==> src/rtl/uart_receiver.sv <==
// 8-bit UART receiver: start, 8 data bits LSB first, even parity, one stop bit.
// Each bit is sampled at its centre. Results are published one cycle after the stop sample.
module uart_receiver #(
    parameter int CLK_FREQ  = 50_000_000,
    parameter int BAUD_RATE = 115200
) (
    input  logic       clk,
    input  logic       reset,
    input  logic       rx_in,
    output logic [7:0] rx_data,
    output logic       rx_valid,
    output logic       rx_busy,
    output logic       parity_err,
    output logic       frame_err
);

    localparam int TICKS_PER_BIT = CLK_FREQ / BAUD_RATE;
    localparam int HALF          = TICKS_PER_BIT / 2;
    localparam int TW            = $clog2(TICKS_PER_BIT) + 1;
    localparam logic [TW-1:0] HALF_END = TW'(HALF - 1);
    localparam logic [TW-1:0] BIT_END  = TW'(TICKS_PER_BIT - 1);

    typedef enum logic [2:0] {IDLE, START, DATA, PARITY, STOP} state_t;

    state_t        state;
    logic          rx_m, rx_s, rx_p;
    logic [TW-1:0] timer;
    logic [2:0]    bit_cnt;
    logic [7:0]    shift;
    logic          par_bit;
    logic          stop_bad;
    logic          done;

    // Synchronizer flops and the edge-detect copy reset high so that release never looks like a start edge.
    always_ff @(posedge clk or negedge reset) begin
        if (!reset) begin
            rx_m <= 1'b1;
            rx_s <= 1'b1;
            rx_p <= 1'b1;
        end else begin
            rx_m <= rx_in;
            rx_s <= rx_m;
            rx_p <= rx_s;
        end
    end

    always_ff @(posedge clk or negedge reset) begin
        if (!reset) begin
            state      <= IDLE;
            timer      <= '0;
            bit_cnt    <= '0;
            shift      <= '0;
            par_bit    <= 1'b0;
            stop_bad   <= 1'b0;
            done       <= 1'b0;
            rx_data    <= 8'h00;
            rx_valid   <= 1'b0;
            rx_busy    <= 1'b0;
            parity_err <= 1'b0;
            frame_err  <= 1'b0;
        end else begin
            // Publish the finished frame. The shift register is safe here because
            // a new frame cannot sample a data bit this early.
            rx_valid <= done;
            done     <= 1'b0;
            if (done) begin
                rx_data    <= shift;
                parity_err <= par_bit ^ (^shift);
                frame_err  <= stop_bad;
            end

            case (state)
                IDLE: begin
                    if (rx_p && !rx_s) begin
                        timer   <= '0;
                        state   <= START;
                        rx_busy <= 1'b1;
                    end
                end
                START: begin
                    if (timer == HALF_END) begin
                        timer <= '0;
                        if (rx_s) begin
                            state   <= IDLE;
                            rx_busy <= 1'b0;
                        end else begin
                            state   <= DATA;
                            bit_cnt <= '0;
                        end
                    end else begin
                        timer <= timer + TW'(1);
                    end
                end
                DATA: begin
                    if (timer == BIT_END) begin
                        timer   <= '0;
                        shift   <= {rx_s, shift[7:1]};
                        bit_cnt <= bit_cnt + 3'd1;
                        if (bit_cnt == 3'd7) state <= PARITY;
                    end else begin
                        timer <= timer + TW'(1);
                    end
                end
                PARITY: begin
                    if (timer == BIT_END) begin
                        timer   <= '0;
                        par_bit <= rx_s;
                        state   <= STOP;
                    end else begin
                        timer <= timer + TW'(1);
                    end
                end
                STOP: begin
                    if (timer == BIT_END) begin
                        timer    <= '0;
                        stop_bad <= !rx_s;
                        done     <= 1'b1;
                        state    <= IDLE;
                        rx_busy  <= 1'b0;
                    end else begin
                        timer <= timer + TW'(1);
                    end
                end
                default: begin
                    state   <= IDLE;
                    rx_busy <= 1'b0;
                end
            endcase
        end
    end

endmodule

==> config.mk <==
export PLATFORM = asap7
export DESIGN_NAME = uart_receiver
export DESIGN_NICKNAME = d
export VERILOG_FILES = /design/src/rtl/uart_receiver.sv
export SDC_FILE = /design/constraint.sdc
export NUM_CORES = 1
export LEC_CHECK = 0
export BUFFER_PORTS_ARGS = -buffer_cell BUFx2_ASAP7_75t_R
export CAP_MARGIN = 10
export CORE_MARGIN = 0.5
export CORE_UTILIZATION = 55
export CORNER = TC
export CTS_CLUSTER_DIAMETER = 30
export DETAILED_ROUTE_END_ITERATION = 8
export PLACE_DENSITY = 0.85
export SYNTH_ARGS = -nofsm -noshare
export SYNTH_HDL_FRONTEND = slang
export SYNTH_SLANG_ARGS = --single-unit
==> constraint.sdc <==
# times in ps, capacitances in fF
create_clock -name clk -period 330 [get_ports clk]
set_clock_uncertainty 10 [all_clocks]
set_input_delay 0 -clock clk [delete_from_list [all_inputs] [get_ports clk]]
set_output_delay 0 -clock clk [all_outputs]
set_load 5 [all_outputs]
Yosys cells after proc, flatten, opt, wreduce, memory -nomap -nowiden
Index checks and enable logic that the tools add are counted.

word-level totals
  ROM bits = 0
  latch bits = 0
  flip-flop bits (word level) = 42
  input port bits = 3
  memories = 0
  word-level logic and storage cells = 72
  memory bits (writable) = 0
  output and inout port bits = 12

cells by class
  shifts and indexed selects = 0
  equal/unequal tests = 15
  multiplexer cells = 23
  multiply operators = 0
  reductions and logical operators = 15
  div/mod/pow operators = 0
  magnitude comparators = 0
  add/subtract/negate cells = 2
  bitwise logic cells = 2

operators with widths
  operator                                         number
  2-to-1 mux 10 bit                                3
  one-hot mux 10 bit (3 select lines)              1
  2-to-1 mux 3 bit                                 9
  != test 2 bit (second input constant)            8
  one-hot mux 3 bit (5 select lines)               1
  adder 10 x 1 -> 10 bit (second input constant)   1
  == test 10 x 8 -> 1 bit (second input constant)  1
  == test 10 x 9 -> 1 bit (second input constant)  1
  AND reduction 2 bit                              4
  XOR reduction 8 bit                              1
  == test 3 x 2 -> 1 bit (second input constant)   2
  == test 3 bit (second input constant)            2
  2-to-1 mux 1 bit                                 6
  one-hot mux 3 bit (2 select lines)               1
  AND reduction 6 bit                              1
  AND reduction 5 bit                              1
  one-hot mux 1 bit (4 select lines)               1
  AND reduction 4 bit                              1
  adder 3 x 1 -> 3 bit (second input constant)     1
  == test 3 x 1 -> 1 bit (second input constant)   1
  zero test 3 bit                                  1
  nonzero test 3 bit                               1
  OR reduction 3 bit                               1
  2-to-1 mux 2 bit                                 1
  other kinds (6)                                  6

Depth between registers and ports, before layout
Gate-level depths: netlist of the first run.

  depth after elaboration = 4
  gate-level depth with buffers = 7
  mapped depth without buffers = 5

Least setup slack after synthesis of the first run
Ideal clock, no wire load.

  kind = reg2reg
  from = reg timer[2]
  to = reg timer[9]
  clock period less this slack = 305.5 ps
  buffers on the path = 1
  slack = 24.5 ps
  cell stages (with the launch flop) = 7
  setup time = 18.5 ps
  data arrival time = 277.0 ps
  required time = 301.5 ps
  cell sequence = DFFASRHQNx1 -> BUFx6f -> OR4x1 -> OR5x1 -> OR4x1 -> XOR2x2 -> AND2x4

on the way
  longest elaborated chain between the ends = 3
  elaborated cells between the ends (all ways) = 6
  those cells by class = add/sub: 1; eq/ne: 2; mux: 3

RTL lines
  element                                               line  source
  from (decl)                                           27    logic [TW-1:0] timer;
  from (signal assigned)                                91    timer <= timer + TW'(1);
  from (signal assigned)                                101   timer <= timer + TW'(1);
  from (signal assigned)                                110   timer <= timer + TW'(1);
  adder 10 x 1 -> 10 bit, or another cell as far along  --
  2-to-1 mux 10 bit (on tied branches)                  --
  one-hot mux 10 bit (3 select lines) *                 72    case (state)

Mark *: on every way between the ends. The rest lies on a longest branch, timed or not.
A chain may end at the register's enable or synchronous reset.

Worst setup path in the final report of the first run
Ends and elaborated chain as after synthesis.

==> results.tsv, run 1 <==
metric	value	unit
hold_ws	3.64	ps
rsz0062_at_grt	no	
die_w	8.83	um
design_area	39.2	um^2
portBuffers	14	
crit_buf_inv	0	
worstMarginPinSlew	131	ps
dp.cells	337	
routedWlPerCell	1.45	um
cp_common_cell	OR4x1	
p_seq_share	31.8	%
chipHeight	8.83	um
drt_iter0_drc	34	
slowest_delay	75	ps
numCtsBuffers	5	
swShare	43.5	%
syn_area_per_cell	0.146	um^2
overflow	0	
grt_usage	8.93	%
drt_first_pass_iters	3	
grt_pass1_vias	2007	
cts_tree	built	
cts_hold_buf	12	
drc_errors	0	
status	complete, no violations	
end_kind	flip-flop	
clk_pin_slew	40	ps
final.setup.worst_slack	20.9	ps
cts_sinks	42	
slowest_stage	DFFASRHQNx1	
path_delay_family	simple AND/OR/NAND/NOR gates	
placedInstanceArea	37.6	um^2
peakVddDrop	3360	uV
syn_inst	231	
ys_types	31	
final_layout_size_suffix_gt1_share	31.9	%
gp_congestion	0.548	
p_switching	166	uW
std_cell_rows	28	
layout_min_cycle_time	309	ps
maxCapViolations	0	
synth-compound-area-share	17.7	%
setup_violations	0	
dpl.hpwl	378	um
pre_cts_ws	31.0	ps
crit_arrival	339	ps
crit_type	reg -> reg	
netlist_area	33.8	um^2
yosys_warnings	1	
start_kind	flip-flop	
grt_first_pass_wirelength	889	um
cts_max_path_buffers	2	
postCtsSetupRepairBufs	0	
vias_per_cell	6.19	
nNetsFinal	303	
io_pins	15	
hold_viol	0	
dr_total_vias	2209	
fin_cells	357	
power_frac_comb	46.3	%
crit_required	360	ps
power.density	9710	nW/um^2
area_growth_syn_to_layout	16.2	%
synthXorXnorAreaFrac	4.28	%
slew_violations	0	
ys_seq_area_share	47.2	%
root_buffer	BUFx2	
insertion_delay	56	ps
final_util	66.7	%
relSlewSlack	59.1	%
internal-power	215	uW
synth-seq-cells	42	
finalSetupTns	0	ps
synth_comb_area_leader	simple AND/OR/NAND/NOR gates	
postRouteAntennaNets	0	
initial_core_util	57.4	%
die_area	78.0	um^2
postCtsResizedCells	0	
critPathMaxFanout	4	
synth-simple-area-share	22.6	%
min_period_over_period	93.7	%
power_frac_clock	21.8	%
antennaDiodeCount	0	
synthAdderAreaFrac	0	%
power	381	uW
grt_max_degree	26	
fmax	3240	MHz
wl	518	um
rrSetupSlack	21	ps
core	58.8	um^2
timing.critical_path.cells	OR4x1 -> OR5x1 -> OR4x1 -> XOR2x2 -> AND2x4	
htree_levels	2	
hold_path.class	in -> async	
p_leak	29.3	nW
==> routing by layer <==
metal	GRT usage [%]	share of wire [%]	wire length, um	up-vias
M3	17.1	50	259	128
M6	0	0	0	0
M2	22.0	39	203	1207
M7	0	0	0	-
M1	-	-	-	860
M4	2.40	8.9	46	14
M5	2.51	1.5	8	0
==> state kept, by name (all words and copies together), names as in the netlist, 3 cells and up <==
name and cells:
state 3, bit_cnt 3, shift 8, timer 10
rx_data 8
==> kinds of logic after synthesis <==
group,Yosys count
flops,42
other cells,1
simple gates,79
buf+inv,46
compound gates,54
xor+xnor,9
==> tightest hold or removal path: stages <==
cell and delay (ps):
BUFx2 13, BUFx2 16, BUFx2 15, BUFx2 16
BUFx2 17, BUFx2 27
==> synth_stat cells <==
library cell | number | share of area (%)
BUFx2 | 7 | 1.5
NOR2x1 | 8 | 2.1
NAND2x1 | 17 | 4.4
AOI21x1 | 8 | 2.8
DFFASRHQNx1 | 42 | 47
BUFx3 | 1 | 0.26
XNOR2x2 | 8 | 3.8
OR5x1 | 1 | 0.35
AOI22x1 | 1 | 0.43
OA21x2 | 18 | 5.4
AND2x4 | 1 | 0.43
NOR3x1 | 5 | 2.4
AO221x1 | 4 | 1.7
AND3x1 | 8 | 2.1
XOR2x2 | 1 | 0.48
OA211x2 | 6 | 2.1
AND2x2 | 15 | 3.9
AO22x1 | 1 | 0.39
OR4x1 | 9 | 2.7
AOI211x1 | 1 | 0.52
OR3x1 | 9 | 2.3
OAI21x1 | 2 | 0.69
TIEHIx1 | 1 | 0.13
BUFx4f | 1 | 0.35
OR2x2 | 4 | 1.0
NAND3x1 | 2 | 0.95
AO32x1 | 1 | 0.35
AO21x1 | 11 | 2.9
OA22x2 | 1 | 0.43
INVx1 | 33 | 4.3
BUFx6f | 4 | 1.7
==> cell type report <==
cell class / count / area, um^2
Tap cell: 56 / 1.63
Tie cell: 42 / 1.84
Clock buffer: 6 / 0.569
Inverter: 33 / 1.44
Timing Repair Buffer: 34 / 2.60
Sequential cell: 42 / 15.9
Multi-Input combinational cell: 142 / 15.0
Clock inverter: 2 / 0.190
Fill cell: 306 / 19.6
==> power groups by stage <==
stage	clock network, mW	registers (mW)	logic, mW
6_report	0.0833	0.121	0.177
2_1_floorplan	0	0.116	0.176
3_3_place_gp	0	0.125	0.172
4_1_cts	0.0846	0.121	0.176
3_5_place_dp	0	0.125	0.173
5_1_grt	0.0882	0.122	0.184
==> final timing paths <==
path	start	cells after the start	to
max	timer[2]	5	timer[9]
min	reset	6	timer[4]
max reg2reg	timer[2]	5	timer[9]
min reg2reg	rx_m	1	rx_s
max in group asynchronous	reset	7	timer[1]
min in group clk	rx_in	6	rx_m
==> cell usage in the layout, fill, tap and decap left out, types with 8 or more instances in the layout <==
| cell | Yosys | layout |
|---|---|---|
| OR4x1 | 9 | 9 |
| AND2x2 | 15 | 15 |
| OA21x2 | 18 | 18 |
| AOI21x1 | 8 | 8 |
| XNOR2x2 | 8 | 8 |
| AND3x1 | 8 | 8 |
| INVx1 | 33 | 33 |
| BUFx2 | 7 | 31 |
| NOR2x1 | 8 | 8 |
| NAND2x1 | 17 | 17 |
| AO21x1 | 11 | 11 |
| DFFASRHQNx1 | 42 | 42 |
| BUFx3 | 1 | 8 |
| OR3x1 | 9 | 9 |
| TIEHIx1 | 1 | 42 |
No activity file was read; power rests on OpenSTA's default activity.
==> run 2, diff against run 1 <==
- REMOVE_ABC_BUFFERS: not set -> 1
- SETUP_SLACK_MARGIN: not set -> 50.0
- clock period: 330 -> 310 ps (I/O delays scaled with it)
==> results.tsv, run 2 (synthesis gave the netlist of run 1 again) <==
metric	value	unit
crit_type	reg -> reg	
rr_startpoint	timer[3]	
reg2reg_depth	6	
hold_depth	6	
worstMarginPinSlew	170	ps
nNetsFinal	342	
slowest_stage	DFFASRHQNx1	
die_w	8.83	um
gp_congestion	0.494	
std_cell_rows	28	
fmax	3300	MHz
power	489	uW
setup_violations	0	
chipHeight	8.83	um
cts_max_path_buffers	2	
routedWlPerCell	1.70	um
fin_cells	396	
top_regs	timer: 10 flops, rx_data: 8 flops, shift: 8 flops	
path_delay_family	simple AND/OR/NAND/NOR gates	
drc_errors	0	
vias_per_cell	6.35	
power.density	11000	nW/um^2
r2r-end	timer[7]	
hold_ws	8.19	ps
core	58.8	um^2
initial_core_util	57.4	%
antennaDiodeCount	0	
rsz0062_at_grt	yes	
clk_pin_slew	43	ps
min_period_over_period	97.6	%
drt_iter0_drc	34	
placedInstanceArea	37.9	um^2
end_kind	flip-flop	
cp_common_cell	OR3x1	
crit_required	354	ps
overflow	0	
dp.cells	340	
final_util	75.2	%
final.setup.worst_slack	7.36	ps
drt_first_pass_iters	3	
slew_violations	0	
postRouteAntennaNets	0	
status	complete, no violations	
min_from	rx_in	
crit_buf_inv	1	
layout_common_cells	DFFASRHQNx1, TIEHIx1, BUFx3	
design_area	44.2	um^2
start_kind	flip-flop	
layout_min_cycle_time	303	ps
fillers	254	
hold_path_end	rx_m	
crit_arrival	346	ps
final_layout_size_suffix_gt1_share	41.5	%
grt_usage	10.9	%
io_pins	15	
p_leak	39.0	nW
finalSetupTns	0	ps
peakVddDrop	3540	uV
cts_sinks	42	
relSlewSlack	46.7	%
hold_path.class	in -> reg	
slowest_delay	80	ps
critPathMaxFanout	6	
grt_max_degree	40	
area_growth_syn_to_layout	31.1	%
portBuffers	14	
dpl.hpwl	378	um
wl	674	um
timing.critical_path.cells	BUFx3 -> OR4x1 -> OR3x1 -> AND2x4 -> OR3x1 -> OA211x2	
largest_reg_flops	10	
cts_tree	built	
grt_pass1_vias	2139	
hold_viol	0	
die_area	78.0	um^2
root_buffer	BUFx2	
regMostFlops	timer	
maxCapViolations	0	
rrSetupSlack	7	ps
insertion_delay	59	ps
pre_cts_ws	16.4	ps
htree_levels	2	
numCtsBuffers	5	
dr_total_vias	2514	
grt_first_pass_wirelength	1040	um
## run 2: worst max path at each step
stage	startpoint	end	slack, ps	cells past startpoint
final	timer[3]	timer[7]	7	6
after global routing	timer[3]	timer[7]	3	6
after CTS	timer[3]	timer[9]	20	5
after detailed placement	timer[4]	timer[7]	16	5
after global placement	timer[3]	timer[9]	21	5
after floorplan	timer[0]	timer[9]	-5	5
## run 2: worst min-delay path, stage by stage
cell	delay [ps]
BUFx2	15
BUFx2	17
BUFx2	17
BUFx2	17
BUFx2	17
BUFx2	17
## run 2: final cells by class
type,instances,area [um^2],area share [%]
inverters,33,1.46,3.30
repair buffers,72,6.39,14.4
multi-input cells,143,16.1,36.5
well taps,56,1.63,3.69
flip-flops and latches,42,15.9,36.0
clock inverters,3,0.510,1.15
tie cells,42,1.84,4.15
clock buffers,5,0.365,0.824
## run 2: routing by layer
metal,share of wire [%],track usage (%),wire length (um)
M7,0,0,0
M6,0,0,0
M5,1.9,3.06,13
M4,12,2.88,81
M3,52,21.5,351
M2,34,26.0,229
## run 2: report_power, final
group | switching, mW | total (mW) | internal, mW
Sequential | 0.00983 | 0.125 | 0.115
Combinational | 0.140 | 0.282 | 0.142
Clock | 0.0596 | 0.0821 | 0.0225
## run 2: what timing repair did
item                       in CTS  in global routing
pin swaps                      27                 12
gates cloned                    2                  0
hold buffers                   12                  0
setup endpoints to repair      26                 28
gates resized for setup        15                  6
setup buffers                  27                  7
hold endpoints to repair       43                  0
==> run 3, diff against run 2 <==
==> constraint.sdc (replaced) <==
# times in ps, capacitances in fF
create_clock -name clk -period 310 [get_ports clk]
set_clock_uncertainty 10 [all_clocks]
set_input_delay 31 -clock clk [delete_from_list [all_inputs] [get_ports clk]]
set_output_delay 31 -clock clk [all_outputs]
set_load 5 [all_outputs]
==> results.tsv, run 3 (synthesis gave the netlist of run 1 again) <==
metric	value	unit
hold_ws	4.21	ps
setup_violations	0	
cts_sinks	42	
end_kind	flip-flop	
drt_iter0_drc	41	
peakVddDrop	3520	uV
area_growth_syn_to_layout	29.3	%
die_area	78.0	um^2
rsz0062_at_grt	yes	
std_cell_rows	28	
io_pins	15	
gp_congestion	0.494	
root_buffer	BUFx2	
power.density	11100	nW/um^2
grt_first_pass_wirelength	1020	um
internal-power	278	uW
cp_common_cell	OR4x1	
r2r-end	timer[9]	
cts_tree	built	
grt_max_degree	43	
fillers	251	
fmax	3300	MHz
drc_errors	0	
worstMarginPinSlew	187	ps
layout_common_cells	DFFASRHQNx1, TIEHIx1, BUFx3	
final_util	74.3	%
vias_per_cell	6.44	
postRouteAntennaNets	0	
swShare	42.9	%
p_seq_share	25.7	%
final_layout_size_suffix_gt1_share	40.1	%
clk_pin_slew	44	ps
htree_levels	2	
crit_required	342	ps
final.setup.worst_slack	7.10	ps
rr_startpoint	timer[3]	
hold_path.class	in -> async	
rrSetupSlack	7	ps
fin_cells	388	
largest_reg_flops	10	
grt_usage	10.6	%
routedWlPerCell	1.67	um
power_frac_clock	16.8	%
slowest_stage	DFFASRHQNx1	
portBuffers	14	
slowest_delay	81	ps
timing.critical_path.cells	OR4x1 -> OR5x1 -> OR4x1 -> XOR2x2 -> AND2x4	
numCtsBuffers	5	
overflow	0	
pre_cts_ws	16.4	ps
crit_arrival	335	ps
crit_path_end	timer[9]	
power_frac_comb	57.5	%
maxCapViolations	0	
finalSetupTns	0	ps
layout_min_cycle_time	303	ps
dpl.hpwl	378	um
p_leak	38.5	nW
dr_total_vias	2498	
insertion_delay	58	ps
dp.cells	340	
min_period_over_period	97.7	%
die_w	8.83	um
nNetsFinal	334	
reg2reg_depth	5	
start_kind	flip-flop	
critPathMaxFanout	4	
slew_violations	0	
regMostFlops	timer	
drt_first_pass_iters	3	
top_regs	timer: 10 flops, rx_data: 8 flops, shift: 8 flops	
p_switching	209	uW
cts_max_path_buffers	2	
status	complete, no violations	
core	58.8	um^2
chipHeight	8.83	um
wl	648	um
hold_viol	0	
antennaDiodeCount	0	
relSlewSlack	41.6	%
grt_pass1_vias	2105	
initial_core_util	57.4	%
crit_type	reg -> reg	
critical_path.startpoint	timer[3]	
run 3: cell types whose count changed in the layout (fill, tap and decap cells not counted), sizes merged:
cell	delta
BUF	-8
run 3: worst min-delay path by stage:
stage	endpoint	cells after the start	from	slack [ps]
6_report	rx_data[1]	2	reset	4
4_1_cts	rx_m	4	rx_in	4
3_5_place_dp	rx_m	1	rx_in	26
3_3_place_gp	rx_m	1	rx_in	26
2_1_floorplan	rx_m	0	reset	-6
5_1_grt	rx_m	4	rx_in	1
run 3: power by group through the flow:
stage	Combinational, mW	Clock (mW)	Sequential, mW
after floorplan	0.144	0	0.140
after global placement	0.186	0	0.131
after detailed placement	0.189	0	0.131
after CTS	0.259	0.0827	0.124
after global routing	0.286	0.0882	0.125
final	0.280	0.0817	0.125
run 3: worst max-delay path, delay by kind of cell, from the launching register on:
kind,cells,cell delay [ps]
XOR/XNOR,1,36
flip-flops,1,81
AND/OR/NAND/NOR,4,158
run 3: area by class of cell:
type | count | area [um^2] | share of cell area [%]
tie | 42 | 1.84 | 4.21
sequential | 42 | 15.9 | 36.5
multi-input combinational | 143 | 16.1 | 36.9
tap | 56 | 1.63 | 3.74
clock inverter | 3 | 0.510 | 1.17
timing repair buffer | 64 | 5.80 | 13.3
inverter | 33 | 1.46 | 3.34
clock buffer | 5 | 0.365 | 0.835
run 3: through the flow:
step           total power [mW]  instance area [um^2]
4_1_cts                   0.466                  42.7
6_report                  0.486                  43.7
3_5_place_dp              0.320                  37.9
2_1_floorplan             0.284                  34.2
5_1_grt                   0.499                  43.7
3_3_place_gp              0.317                  37.9
run 3: what timing repair did:
action	CTS	global route
hold buffers	4	0
setup buffers	27	7
cloned	2	0
resized for setup	15	6
setup endpoints to repair	26	28
endpoints found under the hold margin	40	0
pin swaps	27	13
run 3: metal layers:
metal,wire (um),global-route usage (%),vias up
M7,0,0,-
M6,0,0,0
M5,13,3.06,0
M4,77,2.83,18
M3,332,20.7,198
M2,224,25.3,1360
M1,-,-,922
